File: src/rtl/apb_cordic_slave.sv
// apb_cordic_slave: APB3 register front-end for an external CORDIC vectoring core.
// Holds the X/Y operands, control/status and the latched result angle. Runs the
// core start/done handshake. Stretches RESULT reads with bounded wait-states.
// Optional feature macro: APB_CORDIC_IRQ_EN adds the IRQ_EN register at 0x14
// and a level interrupt on irq. Without it, irq is tied low and 0x14 is unmapped.
module apb_cordic_slave #(
  parameter int                IN_W      = 31,
  parameter int                OUT_W     = 27,
  parameter int                ADDR_W    = 32,
  parameter logic [ADDR_W-1:0] BASE_ADDR = ADDR_W'('h8C00_0000),
  parameter int                WAIT_MAX  = 64
) (
  input  logic              PCLK,
  input  logic              PRESETn,
  input  logic              PSEL,
  input  logic              PENABLE,
  input  logic              PWRITE,
  input  logic [ADDR_W-1:0] PADDR,
  input  logic [31:0]       PWDATA,
  output logic [31:0]       PRDATA,
  output logic              PREADY,
  output logic              PSLVERR,
  output logic              core_start,
  output logic [IN_W-1:0]   core_x,
  output logic [IN_W-1:0]   core_y,
  input  logic              core_done,
  input  logic [OUT_W-1:0]  core_angle,
  output logic              irq
);

  localparam logic [7:0] OFF_X      = 8'h00;
  localparam logic [7:0] OFF_Y      = 8'h04;
  localparam logic [7:0] OFF_CTRL   = 8'h08;
  localparam logic [7:0] OFF_STATUS = 8'h0C;
  localparam logic [7:0] OFF_RESULT = 8'h10;
  localparam logic [7:0] OFF_IRQEN  = 8'h14;
  localparam int         CNT_W      = $clog2(WAIT_MAX + 1);

`ifdef APB_CORDIC_IRQ_EN
  localparam logic IRQ_MAPPED = 1'b1;
`else
  localparam logic IRQ_MAPPED = 1'b0;
`endif

  typedef enum logic [0:0] {ST_IDLE, ST_RUN} state_t;

  state_t             state_q, state_d;
  logic [IN_W-1:0]    x_q, x_d;
  logic [IN_W-1:0]    y_q, y_d;
  logic [IN_W-1:0]    core_x_q, core_x_d;
  logic [IN_W-1:0]    core_y_q, core_y_d;
  logic               core_start_q, core_start_d;
  logic               done_q, done_d;
  logic               timeout_q, timeout_d;
  logic               overrun_q, overrun_d;
  logic [OUT_W-1:0]   result_q, result_d;
  logic [CNT_W-1:0]   wait_cnt_q, wait_cnt_d;

  logic [7:0]  offset;
  logic        base_hit;
  logic        mapped;
  logic        access;
  logic        valid_acc;
  logic        wr_ok;
  logic        busy;
  logic        wait_read;
  logic        timeout_hit;
  logic        start_req;
  logic        start_ok;
  logic        start_rej;
  logic        clr_req;
  logic        status_wr;
  logic        rd_en;
  logic [31:0] rd_mux;
  logic        irq_en_val;
  logic        unused_bits;

  // Address decode, wait-state control, error flagging and read data mux.
  always_comb begin
    offset    = PADDR[7:0];
    base_hit  = (PADDR[ADDR_W-1:8] == BASE_ADDR[ADDR_W-1:8]);
    case (offset)
      OFF_X, OFF_Y, OFF_CTRL, OFF_STATUS, OFF_RESULT: mapped = 1'b1;
      OFF_IRQEN:                                      mapped = IRQ_MAPPED;
      default:                                        mapped = 1'b0;
    endcase
    busy        = (state_q == ST_RUN);
    access      = PSEL & PENABLE;
    valid_acc   = access & base_hit & mapped;
    // A RESULT read while the core is running stalls until done or timeout.
    wait_read   = valid_acc & ~PWRITE & (offset == OFF_RESULT) & busy;
    timeout_hit = wait_read & (wait_cnt_q == CNT_W'(WAIT_MAX));
    PREADY      = ~wait_read | timeout_hit;
    // Writes are never stretched, so PREADY is implicitly 1 here.
    wr_ok       = valid_acc & PWRITE;
    start_req   = wr_ok & (offset == OFF_CTRL) & PWDATA[0];
    // busy is the pre-edge value, so a start in the core_done cycle is still rejected.
    start_rej   = start_req & busy;
    start_ok    = start_req & ~busy;
    clr_req     = wr_ok & (offset == OFF_CTRL) & PWDATA[1] & ~start_rej;
    status_wr   = wr_ok & (offset == OFF_STATUS);
    PSLVERR     = access & (~base_hit | ~mapped | start_rej | timeout_hit);

    rd_mux = 32'h0;
    case (offset)
      OFF_X:      rd_mux = 32'(x_q);
      OFF_Y:      rd_mux = 32'(y_q);
      OFF_STATUS: rd_mux = {28'h0, overrun_q, timeout_q, done_q, busy};
      OFF_RESULT: rd_mux = 32'(signed'(result_q));
      OFF_IRQEN:  rd_mux = {31'h0, irq_en_val};
      default:    rd_mux = 32'h0;
    endcase
    rd_en  = valid_acc & ~PWRITE & PREADY & ~timeout_hit;
    PRDATA = rd_en ? rd_mux : 32'h0;
  end

  // Register file writes, engine next-state and wait counter update.
  always_comb begin
    state_d      = state_q;
    x_d          = x_q;
    y_d          = y_q;
    core_x_d     = core_x_q;
    core_y_d     = core_y_q;
    core_start_d = 1'b0;
    done_d       = done_q;
    timeout_d    = timeout_q;
    overrun_d    = overrun_q;
    result_d     = result_q;

    if (wr_ok && offset == OFF_X) x_d = PWDATA[IN_W-1:0];
    if (wr_ok && offset == OFF_Y) y_d = PWDATA[IN_W-1:0];

    if (clr_req) done_d = 1'b0;

    case (state_q)
      ST_IDLE: begin
        if (start_ok) begin
          state_d      = ST_RUN;
          core_x_d     = x_q;
          core_y_d     = y_q;
          core_start_d = 1'b1;
          done_d       = 1'b0;
        end
      end
      ST_RUN: begin
        if (core_done) begin
          state_d  = ST_IDLE;
          result_d = core_angle;
          done_d   = 1'b1;
        end
      end
      default: state_d = ST_IDLE;
    endcase

    // Write-one-to-clear for the sticky bits; a fresh event on the same edge wins.
    if (status_wr && PWDATA[2]) timeout_d = 1'b0;
    if (status_wr && PWDATA[3]) overrun_d = 1'b0;
    if (timeout_hit) timeout_d = 1'b1;
    if (start_rej)   overrun_d = 1'b1;

    wait_cnt_d = (wait_read && !PREADY) ? (wait_cnt_q + CNT_W'(1)) : '0;
  end

  // State and register storage, cleared asynchronously by PRESETn.
  always_ff @(posedge PCLK or negedge PRESETn) begin
    if (!PRESETn) begin
      state_q      <= ST_IDLE;
      x_q          <= '0;
      y_q          <= '0;
      core_x_q     <= '0;
      core_y_q     <= '0;
      core_start_q <= 1'b0;
      done_q       <= 1'b0;
      timeout_q    <= 1'b0;
      overrun_q    <= 1'b0;
      result_q     <= '0;
      wait_cnt_q   <= '0;
    end else begin
      state_q      <= state_d;
      x_q          <= x_d;
      y_q          <= y_d;
      core_x_q     <= core_x_d;
      core_y_q     <= core_y_d;
      core_start_q <= core_start_d;
      done_q       <= done_d;
      timeout_q    <= timeout_d;
      overrun_q    <= overrun_d;
      result_q     <= result_d;
      wait_cnt_q   <= wait_cnt_d;
    end
  end

`ifdef APB_CORDIC_IRQ_EN
  logic irq_en_q, irq_en_d;
  logic irq_q, irq_d;

  // IRQ_EN register and the interrupt level, which follows done & IRQ_EN.
  always_comb begin
    irq_en_d = irq_en_q;
    if (wr_ok && offset == OFF_IRQEN) irq_en_d = PWDATA[0];
    irq_d = done_d & irq_en_d;
  end

  // Interrupt enable and interrupt level storage.
  always_ff @(posedge PCLK or negedge PRESETn) begin
    if (!PRESETn) begin
      irq_en_q <= 1'b0;
      irq_q    <= 1'b0;
    end else begin
      irq_en_q <= irq_en_d;
      irq_q    <= irq_d;
    end
  end

  assign irq_en_val = irq_en_q;
  assign irq        = irq_q;
`else
  assign irq_en_val = 1'b0;
  assign irq        = 1'b0;
`endif

  assign core_start  = core_start_q;
  assign core_x      = core_x_q;
  assign core_y      = core_y_q;
  // Upper write-data bits have no destination in this register map.
  assign unused_bits = ^PWDATA;

endmodule

File: config.mk
export PLATFORM = ihp-sg13g2
export DESIGN_NAME = apb_cordic_slave
export DESIGN_NICKNAME = d
export VERILOG_FILES = /design/src/rtl/apb_cordic_slave.sv
export SDC_FILE = /design/constraint.sdc
export NUM_CORES = 1
export LEC_CHECK = 0
export BUFFER_PORTS_ARGS = -buffer_cell sg13g2_buf_2
export CORE_ASPECT_RATIO = 1.4
export CORE_MARGIN = 20
export CORE_UTILIZATION = 45
export DETAILED_ROUTE_END_ITERATION = 16
export PLACE_DENSITY = 0.74
export SYNTH_ARGS = -nofsm -noshare
export SYNTH_HDL_FRONTEND = slang
export SYNTH_SLANG_ARGS = --single-unit
File: constraint.sdc
create_clock -name PCLK -period 3.46 [get_ports PCLK]
set_input_delay 0.692 -clock PCLK [delete_from_list [all_inputs] [get_ports PCLK]]
set_output_delay 0.692 -clock PCLK [all_outputs]
set_load 0.02 [all_outputs]
==> summary.txt, run 1 <==
OUTCOME
-------------------------------------------------------------------------------------
Status                                                                   finished with violations
Violated checks                                                          max-fanout violations

TIMING
-------------------------------------------------------------------------------------
Hold Violations, Final                                                              0
Part of the cycle the worst path needs                                          85.1%
Relative slew slack                                                             79.9%
Worst hold slack                                                               296 ps
Setup violation total in the final timing report                                    0
Highest achievable clock rate                                               0.340 GHz
Slew at the pin closest to its max-slew limit                                  503 ps
Maximum clock skew at final layout                                            21.0 ps
Worst Setup Slack, final                                                       517 ps
Pins over their fanout limit                                                        1
Unrepaired setup endpoints after global routing                                    no
Tmin final                                                                    2940 ps
Fin Setup TNS                                                                    0 ps
Count of final max-slew check failures                                              0

DETAILED ROUTING
-------------------------------------------------------------------------------------
Number of iterations in the first detailed-routing pass                             4
DR vias                                                                          5416
DR WL Metal4                                                                   905 um
Detail-routed via count per cell                                                 6.43
Detailed-routing wirelength on Metal2                                        15700 um
Initial detailed-routing violation count                                          276
Detailed-route DRC error count                                                      0
Routed length on Metal3                                                      12500 um
WL per Instance                                                               34.6 um
Wire length after detailed routing                                           29200 um
Routed Antenna Nets                                                                 0

LOGIC SYNTHESIS
-------------------------------------------------------------------------------------
Parity-gate share of the synthesized area counting xor and xnor cells          0.659%
Gate count of the mapped netlist                                                  571
Count of unique library cells instantiated by Yosys                                30
Yosys reg bits                                                                    163
Portion of the post-synthesis area used by sequential elements                  60.4%
Combinational family with the most area after synthesis                  multiplexers
Syn_area_per_cell                                                           23.2 um^2
Yosys warning total                                                                 1
Post-synthesis compound-gate area fraction                                      6.13%
Post-synthesis share of cell area spent on and, or, nand and nor gates          6.86%
Share of cell area taken by muxes after synthesis                               20.7%
Combined area of all synthesized cells                                     13200 um^2
Post-synth net total                                                              668

CLOCK NETWORK
-------------------------------------------------------------------------------------
Root buffer cell                                                         sg13g2_buf_8
Maximum root-to-sink buffer count                                                   3
CTS tree                                                                         done
Post-CTS setup repair buffer count                                                  0
Clock Latency Late Sink                                                        380 ps
CTS hold repair buffers                                                             0
Clock sink total                                                                  163
Clock-pin slew on the worst setup and hold paths                                20 ps
# H-tree levels                                                                     5
Clock buffer count from CTS                                                        49
Resized Gates After CTS                                                             0

GRT
-------------------------------------------------------------------------------------
Metal4 track demand over resource in global routing                                0%
Total congestion overflow                                                           0
First-pass GRT wire length                                                   43400 um
Most used routing layer in global routing                                      Metal2
Pin count of the biggest net entering global routing                               17
Metal2 usage                                                                    23.1%
Global-route track usage on Metal3                                              12.9%
Vias in the first global route                                                   5682
Initial antenna violation count                                                     0
Total track usage                                                               8.72%

WORST SETUP PATH
-------------------------------------------------------------------------------------
Cell with the largest stage delay on the worst path                      sg13g2_nor2b_1
Crit path largest cell delay                                                   400 ps
Type of the worst setup path                                             input port to output pin
Critical path data required time                                              2770 ps
Data arrival, critical path                                                   2250 ps
CP cell instances                                                        buf_2 -> nor4_1 -> nand2b_1 -> nor2b_1 -> buf_4 -> buf_2 -> a22oi_1 -> nor2_1 -> buf_2
Crit start category                                                        input port
Cell type with the highest occurrence count on the critical path         sg13g2_buf_2
Worst setup EP type                                                        output pin
Worst-path fanout max                                                               8

FINAL LAYOUT
-------------------------------------------------------------------------------------
Count of antenna diodes in the layout                                               0
Final #Nets                                                                       938
Cell area after layout                                                     16500 um^2
Ratio of cells with drive above 1 in the final layout                           30.3%
Most frequent standard cell in the layout excluding fill and tap cells   sg13g2_buf_2
Final standard cell count with taps included and fillers excluded                 842
Most frequent cells in the layout                                        sg13g2_buf_2, sg13g2_dfrbpq_1, sg13g2_mux2_1
Final Util                                                                      58.1%
Area growth syn-to-layout                                                       24.7%

FLOORPLAN
-------------------------------------------------------------------------------------
Tap cell instance count                                                             0
Die width                                                                      185 um
Vert. Die Dim                                                                  243 um
Initial Util                                                                    46.6%
I/O pin total                                                                     195
Area inside the core boundary                                              28400 um^2
Number of placement rows                                                           52
Area of the die                                                            44900 um^2

PLACEMENT
-------------------------------------------------------------------------------------
Final GP Congestion                                                             0.598
HPWL after detailed placement                                                22700 um
Worst slack at placement                                                       524 ps
Inst Count DP                                                                     790
Buffers added on ports                                                            192
Placed standard-cell area                                                  15000 um^2

JOB
-------------------------------------------------------------------------------------
# Max-Cap Violations                                                                0

PWR
-------------------------------------------------------------------------------------
Leakage                                                                        879 nW
Power density normalized to cell area                                     286 nW/um^2
Total Power                                                                   4.72 mW
Max rail drop VDD                                                            0.0109 V

WORST HOLD PATH
-------------------------------------------------------------------------------------
Path class of the lowest-slack min-delay path                            flop to flop

## routing by layer
metal | up-vias | share of wire, %
Metal5 | - | 0
Metal4 | 0 | 3.1
Metal2 | 2599 | 54
Metal1 | 2699 | -
Metal3 | 118 | 43
## power breakdown
part	internal, mW	switching (mW)	total, mW
sequential	2.58	0.0102	2.59
clock	1.37	0.631	2.00
combinational	0.0529	0.0647	0.118
total	4.01	0.706	4.72
## Yosys cell counts
cell type / number / share of area, %
sg13g2_nand3_1: 12 / 0.82
sg13g2_buf_2: 6 / 0.41
sg13g2_mux2_1: 151 / 21
sg13g2_and4_1: 1 / 0.11
sg13g2_xnor2_1: 4 / 0.44
sg13g2_nand2b_1: 1 / 0.069
sg13g2_xor2_1: 2 / 0.22
sg13g2_and3_1: 1 / 0.096
sg13g2_o21ai_1: 13 / 0.89
sg13g2_nand4_1: 5 / 0.41
sg13g2_a21oi_1: 6 / 0.41
sg13g2_nor2b_1: 6 / 0.41
sg13g2_buf_4: 8 / 0.88
sg13g2_or2_1: 3 / 0.21
sg13g2_or4_1: 1 / 0.11
sg13g2_and2_1: 8 / 0.55
sg13g2_and3_2: 1 / 0.096
sg13g2_tielo: 1 / 0.055
sg13g2_nor2_1: 47 / 2.6
sg13g2_nand3b_1: 1 / 0.096
sg13g2_buf_8: 9 / 1.6
sg13g2_nor4_2: 3 / 0.49
sg13g2_nand2_1: 6 / 0.33
sg13g2_nor4_1: 5 / 0.41
sg13g2_nor3_1: 1 / 0.069
sg13g2_a21o_1: 5 / 0.48
sg13g2_a22oi_1: 53 / 4.3
sg13g2_buf_1: 21 / 1.2
sg13g2_dfrbpq_1: 163 / 60
sg13g2_inv_1: 27 / 1.1
## cells by family after synthesis
| family | after synthesis |
|---|---|
| DFF | 163 |
| muxes | 151 |
| and+or+nand+nor | 102 |
| AOI/OAI and AO/OA | 77 |
| buffers and inverters | 71 |
| xor gates and xnor gates | 6 |
| other | 1 |
## critical path: cells and delay by family
kind,cells,cell delay [ps]
buf+inv,4,580
compound gates,1,100
simple gates,4,870
## state kept, by name, summed over array words and instances (netlist names)
signal,cells
wait_cnt_q,7
done_q,1
busy,1
y_q,31
timeout_q,1
core_x,31
x_q,31
core_y,31
core_start,1
overrun_q,1
result_q,27
## cell type report
type	count	area, um^2
Fill cell	1378	11900
Sequential cell	163	7990
Multi-Input combinational cell	336	4550
Timing Repair Buffer	263	2290
Clock buffer	49	1500
Inverter	27	147
Clock inverter	3	16.3
Tie cell	1	7.26
## final timing paths
path | depth (start not counted) | startpoint | slack, ps | end
worst max-delay path | 9 | PADDR[0] | 520 | PRDATA[19]
worst min-delay path | 1 | wait_cnt_q[0] | 300 | wait_cnt_q[0]
worst max register to register | 6 | busy | 1950 | core_x[24]
worst min register to register | 1 | wait_cnt_q[0] | 300 | wait_cnt_q[0]
max in group asynchronous | 5 | PRESETn | 1950 | core_x[26]
min in group asynchronous | 1 | PRESETn | 570 | y_q[11]
(Power assumes the default switching activity.)
==> inputs of run 2 (changes only) <==
==> constraint.sdc (replaced) <==
create_clock -name PCLK -period 3.1 [get_ports PCLK]
set_input_delay 0.62 -clock PCLK [delete_from_list [all_inputs] [get_ports PCLK]]
set_output_delay 0.62 -clock PCLK [all_outputs]
set_load 0.02 [all_outputs]
==> summary.txt, run 2 (synthesized netlist as in run 1, its figures left out) <==
CLOCK NETWORK
-------------------------------------------------------------------------------------
Clock Latency Late Sink                                                        360 ps   -20 ps
Clock-pin slew on the worst setup and hold paths                                30 ps   about the same
# H-tree levels                                                                     5   unchanged
Maximum root-to-sink buffer count                                                   3   unchanged
Root buffer cell                                                         sg13g2_buf_8
Post-CTS setup repair buffer count                                                  0   unchanged
CTS tree                                                                         done
CTS hold repair buffers                                                             0   unchanged
Clock sink total                                                                  163   unchanged
Clock buffer count from CTS                                                        49   unchanged
Resized Gates After CTS                                                             0   unchanged

FINAL LAYOUT
-------------------------------------------------------------------------------------
Most frequent cells in the layout                                        sg13g2_buf_2, sg13g2_dfrbpq_1, sg13g2_mux2_1
Count of antenna diodes in the layout                                               0   unchanged
Final #Nets                                                                       940   +0.21%
Sequential cell area                                                        7990 um^2   unchanged
Area growth syn-to-layout                                                       24.9%
Combined area of the multi-input logic cells                                4550 um^2   unchanged
Most frequent standard cell in the layout excluding fill and tap cells   sg13g2_buf_2
Fillers                                                                          1377   -0.073%
Cell area after layout                                                     16500 um^2   +0.16%
Ratio of cells with drive above 1 in the final layout                           30.3%   +0.047 points

DETAILED ROUTING
-------------------------------------------------------------------------------------
Initial detailed-routing violation count                                          256   -7.2%
Detailed-route DRC error count                                                      0   unchanged
Routed Antenna Nets                                                                 0   unchanged
DR vias                                                                          5334   -1.5%
Wire length after detailed routing                                           29000 um   -0.68%
WL per Instance                                                               34.3 um   -0.92%
Number of iterations in the first detailed-routing pass                             5   +1
Detail-routed via count per cell                                                 6.32   -1.7%

TIMING
-------------------------------------------------------------------------------------
Pins over their fanout limit                                                        1   unchanged
Part of the cycle the worst path needs                                          89.5%
Unrepaired setup endpoints after global routing                                    no
Setup violation total in the final timing report                                    0   unchanged
Count of final max-slew check failures                                              0   unchanged
Tmin final                                                                    2780 ps
Fin Setup TNS                                                                    0 ps   unchanged
Relative slew slack                                                             81.0%   +1.1 points
Maximum clock skew at final layout                                            3.21 ps   -17.8 ps
Slew at the pin closest to its max-slew limit                                  477 ps   -26.5 ps
Highest achievable clock rate                                               0.360 GHz
Hold Violations, Final                                                              0   unchanged

WORST SETUP PATH
-------------------------------------------------------------------------------------
Capturing point of the worst reg2reg path                                  core_y[20]
Source of the worst register-to-register timing path                             busy
Worst-path fanout max                                                               8   unchanged
Slack of the worst reg-to-reg path                                            1540 ps   -410 ps
Critical path data required time                                              2480 ps   -290 ps
Data arrival, critical path                                                   2160 ps   -90 ps
Worst setup EP type                                                        output pin
Crit start category                                                        input port
Type of the worst setup path                                             input port to output pin
Worst reg2reg path depth                                                            6   unchanged

GRT
-------------------------------------------------------------------------------------
First-pass GRT wire length                                                   43300 um   -0.15%
Pin count of the biggest net entering global routing                               17   unchanged
Initial antenna violation count                                                     0   unchanged
Total congestion overflow                                                           0   unchanged
Total track usage                                                               8.63%   -0.090 points
Vias in the first global route                                                   5770   +1.5%

PLACEMENT
-------------------------------------------------------------------------------------
Buffers added on ports                                                            192   unchanged
HPWL after detailed placement                                                22800 um   +0.55%
Final GP Congestion                                                             0.599   +0.15%
Placed standard-cell area                                                  15000 um^2   +0.18%

PWR
-------------------------------------------------------------------------------------
Total Power                                                                   5.24 mW   +11%
Max rail drop VDD                                                           0.00455 V   -58%
Leakage                                                                        881 nW   +0.23%
Power density normalized to cell area                                     317 nW/um^2   +11%

FLOORPLAN
-------------------------------------------------------------------------------------
Die width                                                                      185 um   unchanged
Area of the die                                                            44900 um^2   unchanged
Initial Util                                                                    46.6%   unchanged
Tap cell instance count                                                             0   unchanged
Area inside the core boundary                                              28400 um^2   unchanged
I/O pin total                                                                     195   unchanged
Vert. Die Dim                                                                  243 um   unchanged
Number of placement rows                                                           52   unchanged

OUTCOME
-------------------------------------------------------------------------------------
Violated checks                                                          max-fanout violations
Status                                                                   finished with violations

WORST HOLD PATH
-------------------------------------------------------------------------------------
Source of the worst hold timing path                                     wait_cnt_q[0]
Path class of the lowest-slack min-delay path                            flop to flop
Hold Path Sink                                                           wait_cnt_q[0]
Cell count of the worst hold path                                                   1   unchanged

JOB
-------------------------------------------------------------------------------------
# Max-Cap Violations                                                                0   unchanged

-- run 2: stage by stage --
stage	setup slack (ps)	hold slack, ps	util, %	std cells
floorplan	835	267	-	571
global placement	396	281	52.8	792
detailed placement	325	292	52.8	792
CTS	325	300	58.2	844
global route	197	323	58.2	844
finish	325	300	58.2	844
-- run 2: cell type report --
class | instances | area share [%]
clock inverters | 3 | 0.0988
inverters | 27 | 0.890
repair buffers | 265 | 14.0
flip-flops and latches | 163 | 48.3
clock buffers | 49 | 9.10
multi-input cells | 336 | 27.5
tie cells | 1 | 0.0439
-- run 2: power breakdown --
group | total, mW | internal [mW] | switching [mW]
Combinational | 0.132 | 0.0590 | 0.0729
Sequential | 2.90 | 2.88 | 0.0116
Clock | 2.22 | 1.53 | 0.685
Total | 5.24 | 4.47 | 0.769
-- run 2: critical path: stages --
cell            delay [ps]
sg13g2_buf_2            60
sg13g2_nor4_2          140
sg13g2_nand4_1         270
sg13g2_nor4_2          280
sg13g2_nand3_1         140
sg13g2_buf_1           210
sg13g2_buf_1           200
sg13g2_nor2_1          100
sg13g2_buf_2           120
-- run 2: worst max-delay path by stage --
stage / startpoint / endpoint / slack, ps / cells after the start
finish: PADDR[25] / PRDATA[21] / 320 / 9
global route: PADDR[25] / PRDATA[17] / 200 / 9
CTS: PADDR[25] / PRDATA[21] / 320 / 9
detailed placement: PADDR[25] / PRDATA[21] / 330 / 9
global placement: PADDR[4] / PREADY / 400 / 6
floorplan: PADDR[25] / PRDATA[10] / 840 / 7
-- run 2: layer usage --
layer	vias to the layer above	part of all wire (%)	global-route usage, %	wire length [um]
Metal5	-	0.097	0	28
Metal4	3	2.4	0	707
Metal3	111	43	13.0	12300
Metal2	2512	55	22.6	15900
Metal1	2708	-	-	-
